--- src/rtl/sd_cmd_responder_if.sv ---
// SD CMD-line bundle: host-side line sampling/driving plus the command/response handshake.
// slave = card responder, master = whatever drives the line and supplies responses.
interface sd_cmd_responder_if;
    logic        sd_cmdIn;
    logic        sd_cmdOut;
    logic        sd_cmdOutActive;
    logic        cmd_valid;
    logic        cmd_err;
    logic [5:0]  cmd_index;
    logic [31:0] cmd_arg;
    logic        resp_ready;
    logic        resp_valid;
    logic [5:0]  resp_index;
    logic [31:0] resp_arg;
    logic        resp_nocrc;
    logic        busy;

    modport slave (
        input  sd_cmdIn, resp_valid, resp_index, resp_arg, resp_nocrc,
        output sd_cmdOut, sd_cmdOutActive, cmd_valid, cmd_err, cmd_index, cmd_arg,
               resp_ready, busy
    );

    modport master (
        output sd_cmdIn, resp_valid, resp_index, resp_arg, resp_nocrc,
        input  sd_cmdOut, sd_cmdOutActive, cmd_valid, cmd_err, cmd_index, cmd_arg,
               resp_ready, busy
    );
endinterface

--- src/rtl/sd_cmd_responder.sv ---
// SD card CMD responder: 48-bit command RX with CRC7 check, then a 48-bit response NCR clocks after acceptance.
// cmd_valid/cmd_err one clock after the end bit; responses are only taken while resp_ready (WAIT_RESP) is high.
module sd_cmd_responder #(
    parameter int NCR          = 2,
    parameter int RESP_TIMEOUT = 64
) (
    input  logic              clk,
    input  logic              rst,
    sd_cmd_responder_if.slave sd
);
    localparam int WW = ($clog2(RESP_TIMEOUT) > 4) ? $clog2(RESP_TIMEOUT) : 4;
    localparam logic [WW-1:0] TMO_LAST = WW'(RESP_TIMEOUT - 1);
    localparam logic [WW-1:0] NCR_LAST = WW'(NCR - 1);

    typedef enum logic [2:0] {S_IDLE, S_RX, S_WAIT_RESP, S_NCR_WAIT, S_TX} state_t;

    function automatic logic [6:0] crc7_step(input logic [6:0] c, input logic b);
        logic fb;
        fb = c[6] ^ b;
        return {c[5:0], 1'b0} ^ (fb ? 7'h09 : 7'h00);
    endfunction

    state_t        state_q, state_d;
    logic [5:0]    rx_cnt_q, rx_cnt_d;
    logic [46:0]   rx_sh_q, rx_sh_d;
    logic [6:0]    crc_q, crc_d;
    logic [5:0]    tx_cnt_q, tx_cnt_d;
    logic [39:0]   tx_sh_q, tx_sh_d;
    logic          nocrc_q, nocrc_d;
    logic [WW-1:0] wait_cnt_q, wait_cnt_d;
    logic          out_q, out_d;
    logic          oe_q, oe_d;
    logic          cmd_valid_q, cmd_valid_d;
    logic          cmd_err_q, cmd_err_d;
    logic [5:0]    cmd_index_q, cmd_index_d;
    logic [31:0]   cmd_arg_q, cmd_arg_d;
    logic          resp_ready_q, resp_ready_d;
    logic          busy_q, busy_d;
    logic [47:0]   frame;

    always_comb begin
        state_d     = state_q;
        rx_cnt_d    = rx_cnt_q;
        rx_sh_d     = rx_sh_q;
        crc_d       = crc_q;
        tx_cnt_d    = tx_cnt_q;
        tx_sh_d     = tx_sh_q;
        nocrc_d     = nocrc_q;
        wait_cnt_d  = wait_cnt_q;
        out_d       = 1'b1;
        oe_d        = 1'b0;
        cmd_valid_d = 1'b0;
        cmd_err_d   = 1'b0;
        cmd_index_d = cmd_index_q;
        cmd_arg_d   = cmd_arg_q;
        frame       = {rx_sh_q, sd.sd_cmdIn};

        case (state_q)
            S_IDLE: begin
                if (!sd.sd_cmdIn) begin
                    state_d  = S_RX;
                    rx_cnt_d = 6'd1;
                    rx_sh_d  = '0;
                    crc_d    = 7'd0;
                end
            end
            S_RX: begin
                rx_sh_d  = frame[46:0];
                rx_cnt_d = rx_cnt_q + 6'd1;
                if (rx_cnt_q < 6'd40) begin
                    crc_d = crc7_step(crc_q, sd.sd_cmdIn);
                end
                // frame[0] is the end bit arriving on this very clock
                if (rx_cnt_q == 6'd47) begin
                    if (!frame[47] && frame[46] && frame[0] && (frame[7:1] == crc_q)) begin
                        cmd_valid_d = 1'b1;
                        cmd_index_d = frame[45:40];
                        cmd_arg_d   = frame[39:8];
                        state_d     = S_WAIT_RESP;
                        wait_cnt_d  = '0;
                    end else begin
                        cmd_err_d = 1'b1;
                        state_d   = S_IDLE;
                    end
                end
            end
            S_WAIT_RESP: begin
                if (sd.resp_valid) begin
                    tx_sh_d    = {2'b00, sd.resp_index, sd.resp_arg};
                    nocrc_d    = sd.resp_nocrc;
                    state_d    = S_NCR_WAIT;
                    wait_cnt_d = '0;
                end else if (wait_cnt_q == TMO_LAST) begin
                    state_d = S_IDLE;
                end else begin
                    wait_cnt_d = wait_cnt_q + WW'(1);
                end
            end
            S_NCR_WAIT: begin
                if (wait_cnt_q == NCR_LAST) begin
                    state_d  = S_TX;
                    oe_d     = 1'b1;
                    out_d    = tx_sh_q[39];
                    crc_d    = crc7_step(7'd0, tx_sh_q[39]);
                    tx_sh_d  = {tx_sh_q[38:0], 1'b0};
                    tx_cnt_d = 6'd1;
                end else begin
                    wait_cnt_d = wait_cnt_q + WW'(1);
                end
            end
            S_TX: begin
                // tx_cnt_q is the index of the bit being set up for the next clock
                oe_d     = 1'b1;
                tx_cnt_d = tx_cnt_q + 6'd1;
                if (tx_cnt_q < 6'd40) begin
                    out_d   = tx_sh_q[39];
                    crc_d   = crc7_step(crc_q, tx_sh_q[39]);
                    tx_sh_d = {tx_sh_q[38:0], 1'b0};
                end else if (tx_cnt_q < 6'd47) begin
                    out_d = nocrc_q | crc_q[6];
                    crc_d = {crc_q[5:0], 1'b0};
                end else if (tx_cnt_q == 6'd47) begin
                    out_d = 1'b1;
                end else begin
                    oe_d     = 1'b0;
                    tx_cnt_d = tx_cnt_q;
                    state_d  = S_IDLE;
                end
            end
            default: state_d = S_IDLE;
        endcase

        resp_ready_d = (state_d == S_WAIT_RESP);
        busy_d       = (state_d != S_IDLE);
    end

    always_ff @(posedge clk) begin
        if (rst) begin
            state_q      <= S_IDLE;
            rx_cnt_q     <= '0;
            rx_sh_q      <= '0;
            crc_q        <= '0;
            tx_cnt_q     <= '0;
            tx_sh_q      <= '0;
            nocrc_q      <= 1'b0;
            wait_cnt_q   <= '0;
            out_q        <= 1'b1;
            oe_q         <= 1'b0;
            cmd_valid_q  <= 1'b0;
            cmd_err_q    <= 1'b0;
            cmd_index_q  <= '0;
            cmd_arg_q    <= '0;
            resp_ready_q <= 1'b0;
            busy_q       <= 1'b0;
        end else begin
            state_q      <= state_d;
            rx_cnt_q     <= rx_cnt_d;
            rx_sh_q      <= rx_sh_d;
            crc_q        <= crc_d;
            tx_cnt_q     <= tx_cnt_d;
            tx_sh_q      <= tx_sh_d;
            nocrc_q      <= nocrc_d;
            wait_cnt_q   <= wait_cnt_d;
            out_q        <= out_d;
            oe_q         <= oe_d;
            cmd_valid_q  <= cmd_valid_d;
            cmd_err_q    <= cmd_err_d;
            cmd_index_q  <= cmd_index_d;
            cmd_arg_q    <= cmd_arg_d;
            resp_ready_q <= resp_ready_d;
            busy_q       <= busy_d;
        end
    end

    assign sd.sd_cmdOut       = out_q;
    assign sd.sd_cmdOutActive = oe_q;
    assign sd.cmd_valid       = cmd_valid_q;
    assign sd.cmd_err         = cmd_err_q;
    assign sd.cmd_index       = cmd_index_q;
    assign sd.cmd_arg         = cmd_arg_q;
    assign sd.resp_ready      = resp_ready_q;
    assign sd.busy            = busy_q;
endmodule

--- src/flat_wrapper.sv ---
// flat-port wrapper written by rule: the top's interface ports become plain ports
module sd_cmd_responder_flat 
#(
    parameter int NCR          = 2,
    parameter int RESP_TIMEOUT = 64
)
  (clk, rst, sd_sd_cmdIn, sd_resp_valid, sd_resp_index, sd_resp_arg, sd_resp_nocrc, sd_sd_cmdOut, sd_sd_cmdOutActive, sd_cmd_valid, sd_cmd_err, sd_cmd_index, sd_cmd_arg, sd_resp_ready, sd_busy);
  sd_cmd_responder_if sd_i ();
  input  logic clk;
  input  logic rst;
  input wire logic [$bits(sd_i.sd_cmdIn)-1:0] sd_sd_cmdIn;
  input wire logic [$bits(sd_i.resp_valid)-1:0] sd_resp_valid;
  input wire logic [$bits(sd_i.resp_index)-1:0] sd_resp_index;
  input wire logic [$bits(sd_i.resp_arg)-1:0] sd_resp_arg;
  input wire logic [$bits(sd_i.resp_nocrc)-1:0] sd_resp_nocrc;
  output wire logic [$bits(sd_i.sd_cmdOut)-1:0] sd_sd_cmdOut;
  output wire logic [$bits(sd_i.sd_cmdOutActive)-1:0] sd_sd_cmdOutActive;
  output wire logic [$bits(sd_i.cmd_valid)-1:0] sd_cmd_valid;
  output wire logic [$bits(sd_i.cmd_err)-1:0] sd_cmd_err;
  output wire logic [$bits(sd_i.cmd_index)-1:0] sd_cmd_index;
  output wire logic [$bits(sd_i.cmd_arg)-1:0] sd_cmd_arg;
  output wire logic [$bits(sd_i.resp_ready)-1:0] sd_resp_ready;
  output wire logic [$bits(sd_i.busy)-1:0] sd_busy;
  assign sd_i.sd_cmdIn = sd_sd_cmdIn;
  assign sd_i.resp_valid = sd_resp_valid;
  assign sd_i.resp_index = sd_resp_index;
  assign sd_i.resp_arg = sd_resp_arg;
  assign sd_i.resp_nocrc = sd_resp_nocrc;
  assign sd_sd_cmdOut = sd_i.sd_cmdOut;
  assign sd_sd_cmdOutActive = sd_i.sd_cmdOutActive;
  assign sd_cmd_valid = sd_i.cmd_valid;
  assign sd_cmd_err = sd_i.cmd_err;
  assign sd_cmd_index = sd_i.cmd_index;
  assign sd_cmd_arg = sd_i.cmd_arg;
  assign sd_resp_ready = sd_i.resp_ready;
  assign sd_busy = sd_i.busy;
  sd_cmd_responder #(.NCR(NCR), .RESP_TIMEOUT(RESP_TIMEOUT)) u_core (.clk(clk), .rst(rst), .sd(sd_i));
endmodule
--- config.mk ---
export PLATFORM = ihp-sg13g2
export DESIGN_NAME = sd_cmd_responder_flat
export DESIGN_NICKNAME = d
export VERILOG_FILES = /design/src/rtl/sd_cmd_responder_if.sv /design/src/rtl/sd_cmd_responder.sv /design/src/flat_wrapper.sv
export SDC_FILE = /design/constraint.sdc
export NUM_CORES = 1
export LEC_CHECK = 0
export BUFFER_PORTS_ARGS = -buffer_cell sg13g2_buf_4
export CORE_MARGIN = 25
export CORE_UTILIZATION = 43
export DETAILED_ROUTE_END_ITERATION = 10
export PLACE_DENSITY = 0.7
export RECOVER_POWER = 50
export SYNTH_ARGS = -nofsm -noshare
export SYNTH_HDL_FRONTEND = slang
export SYNTH_SLANG_ARGS = --single-unit
--- constraint.sdc ---
create_clock -name clk -period 1.49 [get_ports clk]
set_input_delay 0.2235 -clock clk [delete_from_list [all_inputs] [get_ports clk]]
set_output_delay 0.2235 -clock clk [all_outputs]
set_load 0.005 [all_outputs]
* After elaboration in Yosys (flattened, before gate mapping)
Cells that the tools add are included.
** Storage, ports and cells
- Word-level logic and storage cells :: 118
- Bits in registers :: 160
** Operators by class
- Order comparisons :: 3
- Equality and inequality tests :: 21
- Reduce and logical (&&, ||, !) cells :: 19
- Add/subtract/negate cells :: 3
- Mux-type cells :: 49
- Bitwise operators :: 7
** Operators by type and width (count)
- $mux 40 :: 3
- $pmux 40 s3 :: 1
- $pmux 47 s2 :: 1
- $mux 6 :: 10
- $mux 47 :: 1
- $mux 7 :: 5
- $pmux 7 s4 :: 1
- $mux 3 :: 8
- $pmux 6 s2 :: 2
- $add 6x1->6 const B :: 3
- $eq 6x6->1 const B :: 3
- $lt 6x6->1 const B :: 3
- $pmux 6 s3 :: 1
- $pmux 3 s5 :: 1
- $xor 7x7->7 :: 2
- $mux 4 :: 3
- $ne 2x1->1 const B :: 5
- $reduce_and 5->1 :: 2
- $eq 3x2->1 const B :: 3
- $mux 1 :: 9
- $reduce_bool 3->1 :: 3
- $eq 7x7->1 :: 1
- $eq 6x1->1 const B :: 1
- $ne 2x2->1 const B :: 3
- other kinds (19) :: 27

* Longest topological paths before layout
Gate-level depths: netlist (run 1).
- Depth after elaboration :: 8
- Depth in mapped cells :: 10
- Mapped depth without buffers :: 5

* Least setup slack after synthesis (run 1)
Ideal clock, no wire load.
- Path kind :: flip-flop to flip-flop
- Start point :: register u_core.state_q[0]
- End point :: register u_core.cmd_arg_q[19] (netlist: u_core.sd.cmd_arg[19])
- Library setup time :: 127 ps
- Cell stages (with the launch flop) :: 9
- Required time :: 1363 ps
- Period minus slack after synthesis :: 1421 ps
- Path buffers :: 3
- Path slack :: 69 ps
- Data arrival time :: 1294 ps
- Path through :: dfrbpq_1 > buf_16 > nor2b_2 > nand4_1 > buf_4 > nor4_2 > buf_8 > nand2_2 > a21oi_2
** On the way
- Longest elaborated chain between the ends :: 2
** Ends and longest elaborated chain
- start: declaration :: RTL line sd_cmd_responder.sv:23 : state_t state_q, state_d;
- start signal: assignment :: RTL line sd_cmd_responder.sv:156 : state_q <= state_d;
- $eq 3x1->1 :: RTL line sd_cmd_responder.sv:58 : case (state_q)
- $reduce_and 3->1 (no line)
- end signal: assignment :: RTL line sd_cmd_responder.sv:169 : cmd_arg_q <= cmd_arg_d;
- end: declaration :: RTL line sd_cmd_responder.sv:36 : logic [31:0] cmd_arg_q, cmd_arg_d;
Every way passes these cells.
A chain may end at the register's enable or synchronous reset.

* Worst setup path after layout (run 1)
- Start point :: register u_core.rx_sh_q[46]
- End point :: register u_core.cmd_arg_q[9] (netlist: u_core.sd.cmd_arg[9])
** On the way
- Longest elaborated chain between the ends :: 5
** Ends and longest elaborated chain
- start: declaration :: RTL line sd_cmd_responder.sv:25 : logic [46:0] rx_sh_q, rx_sh_d;
- start signal: assignment :: RTL line sd_cmd_responder.sv:158 : rx_sh_q <= rx_sh_d;
- $logic_not 1->1 :: RTL line sd_cmd_responder.sv:75 : if (!frame[47] && frame[46] && frame[0] && (frame[7:1] == crc_q)) begin
- $logic_and 1x1->1 (3 in series) :: RTL line sd_cmd_responder.sv:75
- $reduce_and 3->1 (no line)
Every way passes these cells.

==> results of run 1 <==
-- repair_timing --
item	4_1_cts	5_1_grt
resized for setup	0	15
endpoints found under the setup margin	0	30
setup buffers	0	5
hold endpoints to repair	0	1
hold buffers	0	1
-- state kept, by name (all words and copies together) (netlist names), 3 cells and up --
name and count:
u_core.tx_cnt_q 6, u_core.crc_q 7, u_core.tx_sh_q 40, u_core.rx_cnt_q 6, u_core.rx_sh_q 47, u_core.sd.cmd_index 6
u_core.sd.cmd_arg 32, u_core.wait_cnt_q 6, u_core.state_q 3
-- report_power, final --
group	switching, W	total [W]	internal (W)
Sequential	0.0000104	0.00585	0.00583
Combinational	0.000197	0.000330	0.000133
Clock	0.00141	0.00460	0.00318
Total	0.00162	0.0108	0.00915
-- cell families after synthesis --
family	synth area share [%]
AND/OR/NAND/NOR	22.4
flip-flops	55.0
AO/OA/AOI/OAI	10.5
buffers and inverters	5.59
multiplexers	5.35
XOR/XNOR	1.12
other	0.0509
-- area by class of cell --
class,instances,area [µm²]
tie,160,1160
inverter,15,81.6
sequential,160,7840
fill,1751,13800
clock buffer,49,1500
timing repair buffer,200,2260
multi-input combinational,564,5630
-- layout by cell type (no fill, tap or decap), drive strengths merged, types with 4 or more instances in the layout --
cell type    synthesis  routed
inv                 15      15
mux2                42      42
nand3               16      16
buf                 71     206
nor2b               50      50
and3                 4       4
nand2               92      92
a21oi               67      67
and2                 8       8
or3                  4       4
nor2               100     100
or4                  5       5
nor3                46      46
nor4                 9       9
dlygate4sd2          0      42
dfrbpq             160     160
o21ai               21      21
tiehi                1     160
a22oi               54      54
nand4               13      13
nand3b               6       6
xor2                 5       5
or2                  6       6
xnor2                6       6
-- per-layer routing --
| metal | wire length [µm] | vias up | track usage, % |
|---|---|---|---|
| Metal1 | - | 3440 | - |
| Metal5 | 11 | - | 0 |
| Metal4 | 270 | 2 | 0 |
| Metal2 | 13200 | 2805 | 14.8 |
| Metal3 | 11900 | 68 | 10.5 |
-- worst paths after layout --
check / start / to / slack [ps] / cells past startpoint
min: sd_resp_arg[0] / u_core.tx_sh_q[0]$_SDFFE_PP0P_ / 40 / 3
max reg2reg: u_core.rx_sh_q[46]$_SDFFE_PP0P_ / u_core.sd.cmd_arg[9]$_SDFFE_PP0P_ / 90 / 8
min reg2reg: u_core.sd.cmd_arg[27]$_SDFFE_PP0P_ / u_core.sd.cmd_arg[27]$_SDFFE_PP0P_ / 290 / 2
max: u_core.rx_sh_q[46]$_SDFFE_PP0P_ / u_core.sd.cmd_arg[9]$_SDFFE_PP0P_ / 90 / 8
-- worst min-delay path: cells and delay by family --
family	cells	cell delay, ps
AO/OA/AOI/OAI	1	50
buffers and inverters	1	60
AND/OR/NAND/NOR	1	30
-- per-stage QoR --
stage	setup WS, ps	power [W]	hold WS [ps]
final	89.4	0.0108	38.5
after global routing	-2.80	0.0111	11.7
after CTS	89.3	0.0108	15.3
after detailed placement	51.5	0.00622	293
after global placement	91.8	0.00621	286
after floorplan	68.6	0.00609	273
==> metrics.yaml, run 1 <==
yosysMostFrequentCell: "dfrbpq_1"
dieArea_um2: 53900
clk_latency_ps: 380
worst_path_max_delay_cell: "or4_1"
numCtsBuffers: 49
min_period_ps: 1400
grt_pass1_vias: 6545
fin_cells: 1148
grt_max_degree: 17
fmax_mhz: 714
drive_above_1_share_pct: 14.4
route.vias.total: 6315
fin_tns_setup_ps: 0
drv_fanout: 1
synth.top_cell.area_share_pct: 55.0
io_pins: 87
clkTransAtPathRegs_ps: 30
drtPass1Iterations: 4
cpLargestDelayFamily: "simple AND/OR/NAND/NOR gates"
n_antenna_cell: 0
cts.sinks: 160
tap_cells: 0
ys.flop_type: "dfrbpq_1"
synth_largest_area_cell: "dfrbpq_1"
cellLeakagePower_nw: 960
root_buffer: "buf_8"
setup_viol: 0
path_cells: "nand3b_1, or4_1, nor4_2, buf_2, buf_8, buf_2, nand2_2, a21oi_1"
seq_area_frac_synth_pct: 55.0
cts_buffer_depth: 3
tightest_slew_ps: 304
critPathMaxStageDelay_ps: 290
slew_violations: 0
port_buffers: 86
drc: 0
synthTopCellsByArea: "dfrbpq_1 (55%), mux2_1 (5.3%), nor2_1 (5.1%), a22oi_1 (4.1%), nand2_1 (3.6%)"
rows: 47
grt_pass1_wl_um: 40200
maxSlewHeadroom_pct: 87.9
drt_iter0_markers: 295
irDropWorstVdd_v: 0.0121
mappedNetlistArea_um2: 14300
core-area_um2: 32200
hpwlAfterDp_um: 19500
die_y_um: 232
placed_cell_area_um2: 16900
outcome: "finished, violations left"
synth.distinct_cells: 35
critPathCaptureType: "flop"
grt_antenna_before_repair: 0
final_nets: 1193
finalCritPeriodShare_pct: 94.0
cpMostUsedCell: "buf_2"
initial_core_util_pct: 44.2
tritoncts: "done"
path_max_fanout: 8
power_density_nw_per_um2: 583
via_per_inst: 5.50
gr-total-overflow: 0
violations: "fanout limit"
cp.arrival_ps: 1650
synthCells: 811
cp.required_ps: 1740
htreeDepth: 5
crit_type: "reg2reg"
final.setup_skew_ps: 23.4
grt_use_total_pct: 6.22
synth_commonest_cells: "dfrbpq_1 (160), nor2_1 (100), nand2_1 (71)"
fin_area_um2: 18500
worstSetupStartpointType: "flop"
maxCapViolCount: 0
placed_cells: 1093
fin_util_pct: 57.3
yosys_register_bits: 160
syn_area_per_cell_um2: 17.6
syn_to_final_growth_pct: 29.6
ant_nets: 0
crit_buf_inv: 3
place_congestion: 0.524
wl_per_cell_um: 22.1
routed_wl_um: 25300
hold_viol: 0
hold_path.class: "in2reg"
yosys_warnings: 1
die_x_um: 232
No activity file was read; power rests on OpenSTA's default activity.
==> run 2: changes to the inputs <==
BUFFER_PORTS_ARGS = -buffer_cell sg13g2_buf_2   (was -buffer_cell sg13g2_buf_4)
==> run 2 against run 1 <==
  * The flow still finishes with violations (fanout limit)
  * Combinational power is 2% lower
  * Register-to-register slack improved by 30 ps
  * Worst hold slack better by 3.0 ps
  * Sequential share of layout area rose by 1.3 points
  * Maximum frequency grew 2.4%
  * Total power hardly changed
  * Clock power hardly changed
  * Sequential power barely moved
  * Critical path type unchanged
  * Largest power group unchanged
==> metrics.yaml, run 2 (synthesized netlist as in run 1, its figures left out) <==
grt_use_total_pct: 6.30  # was 6.22%
io_pins: 87  # unchanged
maxCapViolCount: 0  # unchanged
critPathMaxStageDelay_ps: 210  # was 290 ps
cpLargestDelayFamily: "buffers and inverters"  # was simple AND/OR/NAND/NOR gates
hold_path.class: "in2reg"  # unchanged
cts_buffer_depth: 3  # unchanged
placed_cell_area_um2: 16500  # was 16900 µm²
root_buffer: "buf_8"  # unchanged
worstSetupStartpointType: "flop"  # unchanged
rows: 47  # unchanged
htreeDepth: 5  # unchanged
cpMostUsedCell: "buf_2"  # unchanged
path_cells: "buf_2, nor2b_1, a22oi_1, o21ai_1, buf_8, buf_1, buf_2, nand3_1, a21oi_1"  # was nand3b_1, or4_1, nor4_2, buf_2, buf_8, buf_2, nand2_2, a21oi_1
syn_to_final_growth_pct: 25.9  # was 29.6%
finalCritPeriodShare_pct: 91.8  # was 94.0%
fmax_mhz: 731  # was 714 MHz
cts_hold_buf: 0  # unchanged
core-area_um2: 32200  # unchanged
worst_path_max_delay_cell: "dfrbpq_1"  # was or4_1
cts.sinks: 160  # unchanged
hold_viol: 0  # unchanged
gr-total-overflow: 0  # unchanged
fin_tns_setup_ps: 0  # unchanged
clkTransAtPathRegs_ps: 30  # about the same
crit_buf_inv: 4  # was 3
n_antenna_cell: 0  # unchanged
largest_reg_flops: 47  # unchanged
irDropWorstVdd_v: 0.00850  # was 0.0121 V
hpwlAfterDp_um: 19600  # was 19500 µm
routed_wl_um: 25700  # was 25300 µm
maxSlewHeadroom_pct: 88.7  # was 87.9%
power_density_nw_per_um2: 600  # was 583 nW/µm²
drive_above_1_share_pct: 14.6  # was 14.4%
slew_violations: 0  # unchanged
mostFrequentLayoutCells: "dfrbpq_1 (160), tiehi (160), buf_1 (118)"  # was tiehi (160), dfrbpq_1 (159), nor2_1 (100)
initial_core_util_pct: 44.2  # unchanged
nFillCells: 1788  # was 1751
clk_latency_ps: 360  # was 380 ps
cellLeakagePower_nw: 985  # was 960 nW
final_nets: 1192  # was 1193
placed_cells: 1096  # was 1093
wl_metal4_um: 296  # was 270 µm
drt-metal2-wl_um: 13500  # was 13200 µm
grt_pass1_vias: 6582  # was 6545
tap_cells: 0  # unchanged
grt_max_degree: 17  # unchanged
regMostFlops: "u_core.rx_sh_q"  # unchanged
crit_type: "reg2reg"  # unchanged
dieArea_um2: 53900  # unchanged
port_buffers: 86  # unchanged
place_congestion: 0.520  # was 0.524
ant_nets: 0  # unchanged
grt_antenna_before_repair: 0  # unchanged
min_period_ps: 1370  # was 1400 ps
final.setup_skew_ps: 6.17  # was 23.4 ps
hold_ws_ps: 41.5  # was 38.5 ps
die_y_um: 232  # unchanged
setup_viol: 0  # unchanged
tightest_slew_ps: 282  # was 304 ps
wl_per_cell_um: 22.4  # was 22.1 µm
via_per_inst: 5.51  # was 5.50
highest-signal-layer: "Metal4"  # was Metal5
path_max_fanout: 8  # unchanged
fin_cells: 1147  # was 1148
metal3_length_um: 11900  # about the same
route.vias.total: 6319  # was 6315
tritoncts: "done"  # unchanged
cp.required_ps: 1730  # was 1740 ps
outcome: "finished, violations left"  # unchanged
cp.arrival_ps: 1610  # was 1650 ps
drv_fanout: 1  # unchanged
fin_area_um2: 17900  # was 18500 µm²
drc: 0  # unchanged
drt_iter0_markers: 237  # was 295
critPathCaptureType: "flop"  # unchanged
violations: "fanout limit"  # unchanged
drtPass1Iterations: 4  # unchanged
grt_pass1_wl_um: 40900  # was 40200 µm
rsz0062_at_grt: "yes"
die_x_um: 232  # unchanged
numCtsBuffers: 49  # unchanged
run 2: cell count changes in the layout (fill, tap and decap cells not counted), sizes merged:
cell | previous run | this run
dlygate4sd3 | 1 | 0
dlygate4sd2 | 42 | 0
buf | 206 | 248
run 2: metrics by stage:
stage          total power, W  setup WS (ps)  util, %
3_3_place_gp          0.00620           76.8     51.0
5_1_grt                0.0111          -28.8     55.7
4_1_cts                0.0108           20.7     55.7
2_1_floorplan         0.00609           68.6        -
6_report               0.0108            123     55.7
3_5_place_dp          0.00620           23.0     51.0
run 2: final cells by class:
type / instances / area, µm² / share of cell area (%)
inverters: 15 / 81.6 / 0.455
repair buffers: 199 / 1730 / 9.66
multi-input cells: 564 / 5630 / 31.4
tie cells: 160 / 1160 / 6.47
flip-flops and latches: 160 / 7840 / 43.7
clock buffers: 49 / 1500 / 8.38
run 2: final timing paths:
check / startpoint / slack (ps) / endpoint / cells after the start
setup / recovery: u_core.state_q[1]$_SDFF_PP0_ / 120 / u_core.tx_sh_q[0]$_SDFFE_PP0P_ / 9
hold / removal: sd_resp_arg[0] / 40 / u_core.tx_sh_q[0]$_SDFFE_PP0P_ / 3
hold reg to reg: u_core.sd.cmd_arg[13]$_SDFFE_PP0P_ / 290 / u_core.sd.cmd_arg[13]$_SDFFE_PP0P_ / 2
setup reg to reg: u_core.state_q[1]$_SDFF_PP0_ / 120 / u_core.tx_sh_q[0]$_SDFFE_PP0P_ / 9
run 2: where the power goes:
group          switching, W  internal, W
Sequential        0.0000101      0.00583
Clock               0.00142      0.00318
Combinational      0.000204     0.000120
run 2: layer usage:
| layer | vias up | track usage (%) |
|---|---|---|
| Metal5 | - | 0 |
| Metal4 | 0 | 0 |
| Metal2 | 2827 | 14.9 |
| Metal3 | 66 | 10.7 |
| Metal1 | 3426 | - |
run 2: tightest hold or removal path: stages:
cell,delay [ps]
buf_2,60
nand3_1,40
a21oi_1,50
run 2: timing repair:
item / CTS / global route
gates resized for setup: 0 / 9
setup buffers: 0 / 2
endpoints found under the setup margin: 0 / 38
hold endpoints to repair: 0 / 0
==> run 3: changes to the inputs <==
ABC_AREA = 1   (was unset)
PLACE_DENSITY = 0.76   (was 0.7)
==> run 3 against run 2 <==
  * The run still ends with fanout limit unresolved
  * Die area shrank 0.71%
  * Sequential share of layout area grew 0.42 points
  * Total power grew 0.85%
  * First-iteration DRC count grew 0.42%
  * Critical endpoint is now u_core.tx_cnt_q[4]$_SDFFE_PP0P_
  * Largest cell class unchanged
  * Largest power group unchanged
==> metrics.yaml, run 3 <==
r2r_cells: 15  # was 9
irDropWorstVdd_v: 0.0166  # was 0.00850 V
fin_area_um2: 17800  # was 17900 µm²
seq_area_frac_synth_pct: 55.5  # was 55.0%
dp_slack_ps: 58.4  # was 23.0 ps
drtPass1Iterations: 4  # unchanged
grt_pass1_wl_um: 38500  # was 40900 µm
cp.arrival_ps: 1680  # was 1610 ps
synth_commonest_cells: "a21oi_1 (175), dfrbpq_1 (160), nand2_1 (144)"  # was dfrbpq_1 (160), nor2_1 (100), nand2_1 (71)
grt_antenna_before_repair: 0  # unchanged
min-delay-start: "sd_resp_arg[0]"  # unchanged
wl_per_cell_um: 19.2  # was 22.4 µm
finalCritPeriodShare_pct: 97.1  # was 91.8%
crit_start: "u_core.state_q[2]$_SDFF_PP0_"  # was u_core.state_q[1]$_SDFF_PP0_
htreeDepth: 5  # unchanged
outcome: "finished, violations left"  # unchanged
setup_ws_ps: 43.0  # was 123 ps
total_power_w: 0.0109  # was 0.0108 W
r2r_slack_ps: 40  # was 120 ps
hold_depth: 3  # unchanged
synthTopCellsByArea: "dfrbpq_1 (55%), a21oi_1 (11%), nand2_1 (7.4%), nor2_1 (5.9%), o21ai_1 (3.1%)"  # was dfrbpq_1 (55%), mux2_1 (5.3%), nor2_1 (5.1%), a22oi_1 (4.1%), nand2_1 (3.6%)
grt_max_degree: 17  # unchanged
syn_to_final_growth_pct: 25.9  # about the same
ys.flop_type: "dfrbpq_1"  # unchanged
worstSetupStartpointType: "flop"  # unchanged
place_congestion: 0.512  # was 0.520
mappedNetlistArea_um2: 14100  # was 14300 µm²
tritoncts: "done"  # unchanged
cts_buffer_depth: 3  # unchanged
critPathMaxStageDelay_ps: 210  # about the same
root_buffer: "buf_8"  # unchanged
final_nets: 1296  # was 1192
die_x_um: 231  # was 232 µm
clkTransAtPathRegs_ps: 30  # about the same
maxSlewHeadroom_pct: 87.1  # was 88.7%
cpMostUsedCell: "buf_1"  # was buf_2
timing.rr.start: "u_core.state_q[2]$_SDFF_PP0_"  # was u_core.state_q[1]$_SDFF_PP0_
initial_core_util_pct: 44.1  # was 44.2%
critPathCaptureType: "flop"  # unchanged
gr-total-overflow: 0  # unchanged
min_period_ps: 1450  # was 1370 ps
port_buffers: 86  # unchanged
crit_type: "reg2reg"  # unchanged
dieArea_um2: 53500  # was 53900 µm²
drive_above_1_share_pct: 13.5  # was 14.6%
n_antenna_cell: 0  # unchanged
drv_fanout: 1  # unchanged
regMostFlops: "u_core.rx_sh_q"  # unchanged
placed_cell_area_um2: 16100  # was 16500 µm²
drt_iter0_markers: 238  # was 237
grt_use_total_pct: 5.93  # was 6.30%
drc: 0  # unchanged
tightest_slew_ps: 323  # was 282 ps
fin_util_pct: 55.5  # was 55.7%
numCtsBuffers: 49  # unchanged
hold-path-endpoint: "u_core.tx_sh_q[0]$_SDFFE_PP0P_"  # unchanged
maxCapViolCount: 0  # unchanged
ant_nets: 0  # unchanged
yosysMostFrequentCell: "a21oi_1"  # was dfrbpq_1
power_density_nw_per_um2: 610  # was 600 nW/µm²
routed_wl_um: 24000  # was 25700 µm
synth.top_cell.area_share_pct: 55.5  # was 55.0%
cts_hold_buf: 0  # unchanged
via_per_inst: 5.05  # was 5.51
route.vias.total: 6322  # was 6319
syn_area_per_cell_um2: 15.8  # was 17.6 µm²
yosys_register_bits: 160  # unchanged
tap_cells: 0  # unchanged
hold_viol: 0  # unchanged
path_cells: "inv_4, nor3_2, buf_1, buf_1, buf_1, buf_1, buf_1, buf_1, buf_1, buf_1, buf_1, buf_1, buf_1, nand3_1, a22oi_1"  # was buf_2, nor2b_1, a22oi_1, o21ai_1, buf_8, buf_1, buf_2, nand3_1, a21oi_1
reg2reg_to: "u_core.tx_cnt_q[4]$_SDFFE_PP0P_"  # was u_core.tx_sh_q[0]$_SDFFE_PP0P_
grt_pass1_vias: 6501  # was 6582
synthCells: 893  # was 811
synth.distinct_cells: 28  # was 35
yosys_warnings: 1  # unchanged
hold_path.class: "in2reg"  # unchanged
io_pins: 87  # unchanged
clk_latency_ps: 380  # was 360 ps
setup_viol: 0  # unchanged
rsz0062_at_grt: "yes"  # unchanged
hold_ws_ps: 51.8  # was 41.5 ps
largest_reg_flops: 47  # unchanged
fmax_mhz: 691  # was 731 MHz
cts.sinks: 160  # unchanged
final.setup_skew_ps: 15.2  # was 6.17 ps
cellLeakagePower_nw: 986  # was 985 nW
worst_path_max_delay_cell: "dfrbpq_2"  # was dfrbpq_1
mostFrequentLayoutCells: "a21oi_1 (175), tiehi (160), dfrbpq_1 (157)"  # was dfrbpq_1 (160), tiehi (160), buf_1 (118)
cp.required_ps: 1720  # was 1730 ps
path_max_fanout: 4  # was 8
slew_violations: 0  # unchanged
violations: "fanout limit"  # unchanged
rows: 47  # unchanged
hpwlAfterDp_um: 18500  # was 19600 µm
die_y_um: 231  # was 232 µm
core-area_um2: 32100  # was 32200 µm²
final_common_cell: "a21oi_1"
synth_largest_area_cell: "dfrbpq_1"  # unchanged
run 3: changes by cell type in the layout (fill, tap and decap cells not counted), sizes merged, moves of 13 or more:
cell and change:
nor3 -38, inv +57, nand2 +60, o21ai +28, nor2 +18, nand4 -13
a22oi -48, a21oi +109, mux2 -42
run 3: cells by family (layout without fill, tap and decap cells):
group                     Yosys count  after routing  synth area share [%]
AOI/OAI and AO/OA                 231            231                  14.9
xor gates and xnor gates           13             13                  1.34
buffers and inverters             129            328                  8.09
DFF                               160            160                  55.5
other                               1            160                0.0514
and+or+nand+nor                   359            359                  20.1
run 3: per-stage QoR:
step	std cells	TNS (ps)
global placement	1182	0
CTS	1233	0
detailed placement	1184	0
finish	1251	0
global route	1251	-46.3
floorplan	1052	0
run 3: critical path, delay by kind of cell, from the launching register on:
kind,cells,cell delay [ps]
AND/OR/NAND/NOR,2,230
buffers and inverters,12,790
AO/OA/AOI/OAI,1,90
flip-flops,1,210
run 3: final cells by class:
class	count	area (µm²)
Clock buffer	49	1500
Fill cell	1773	14300
Inverter	72	406
Multi-Input combinational cell	603	5140
Sequential cell	160	7840
Tie cell	160	1160
Timing Repair Buffer	207	1730
run 3: worst max path at each step:
stage / to / depth (start not counted) / slack, ps
2_1_floorplan: u_core.tx_sh_q[22]$_SDFFE_PP0P_ / 10 / 390
3_3_place_gp: u_core.tx_sh_q[28]$_SDFFE_PP0P_ / 9 / 150
3_5_place_dp: u_core.tx_sh_q[19]$_SDFFE_PP0P_ / 11 / 60
4_1_cts: u_core.tx_sh_q[4]$_SDFFE_PP0P_ / 11 / 50
5_1_grt: u_core.tx_cnt_q[4]$_SDFFE_PP0P_ / 15 / -50
6_report: u_core.tx_cnt_q[4]$_SDFFE_PP0P_ / 15 / 40
run 3: power by group:
| group | internal, W | switching (W) |
|---|---|---|
| Clock | 0.00318 | 0.00141 |
| Sequential | 0.00586 | 0.0000243 |
| Combinational | 0.000139 | 0.000241 |
run 3: timing repair:
item                       in CTS  in global routing
resized for setup               0                  6
setup buffers                   0                 18
setup endpoints to repair       0                 15
run 3: layer usage:
layer / vias up / wire, µm / global-route usage (%)
Metal5: - / 0 / 0
Metal4: 0 / 201 / 0
Metal3: 64 / 10600 / 9.63
Metal2: 2675 / 13200 / 14.6
Metal1: 3583 / - / -
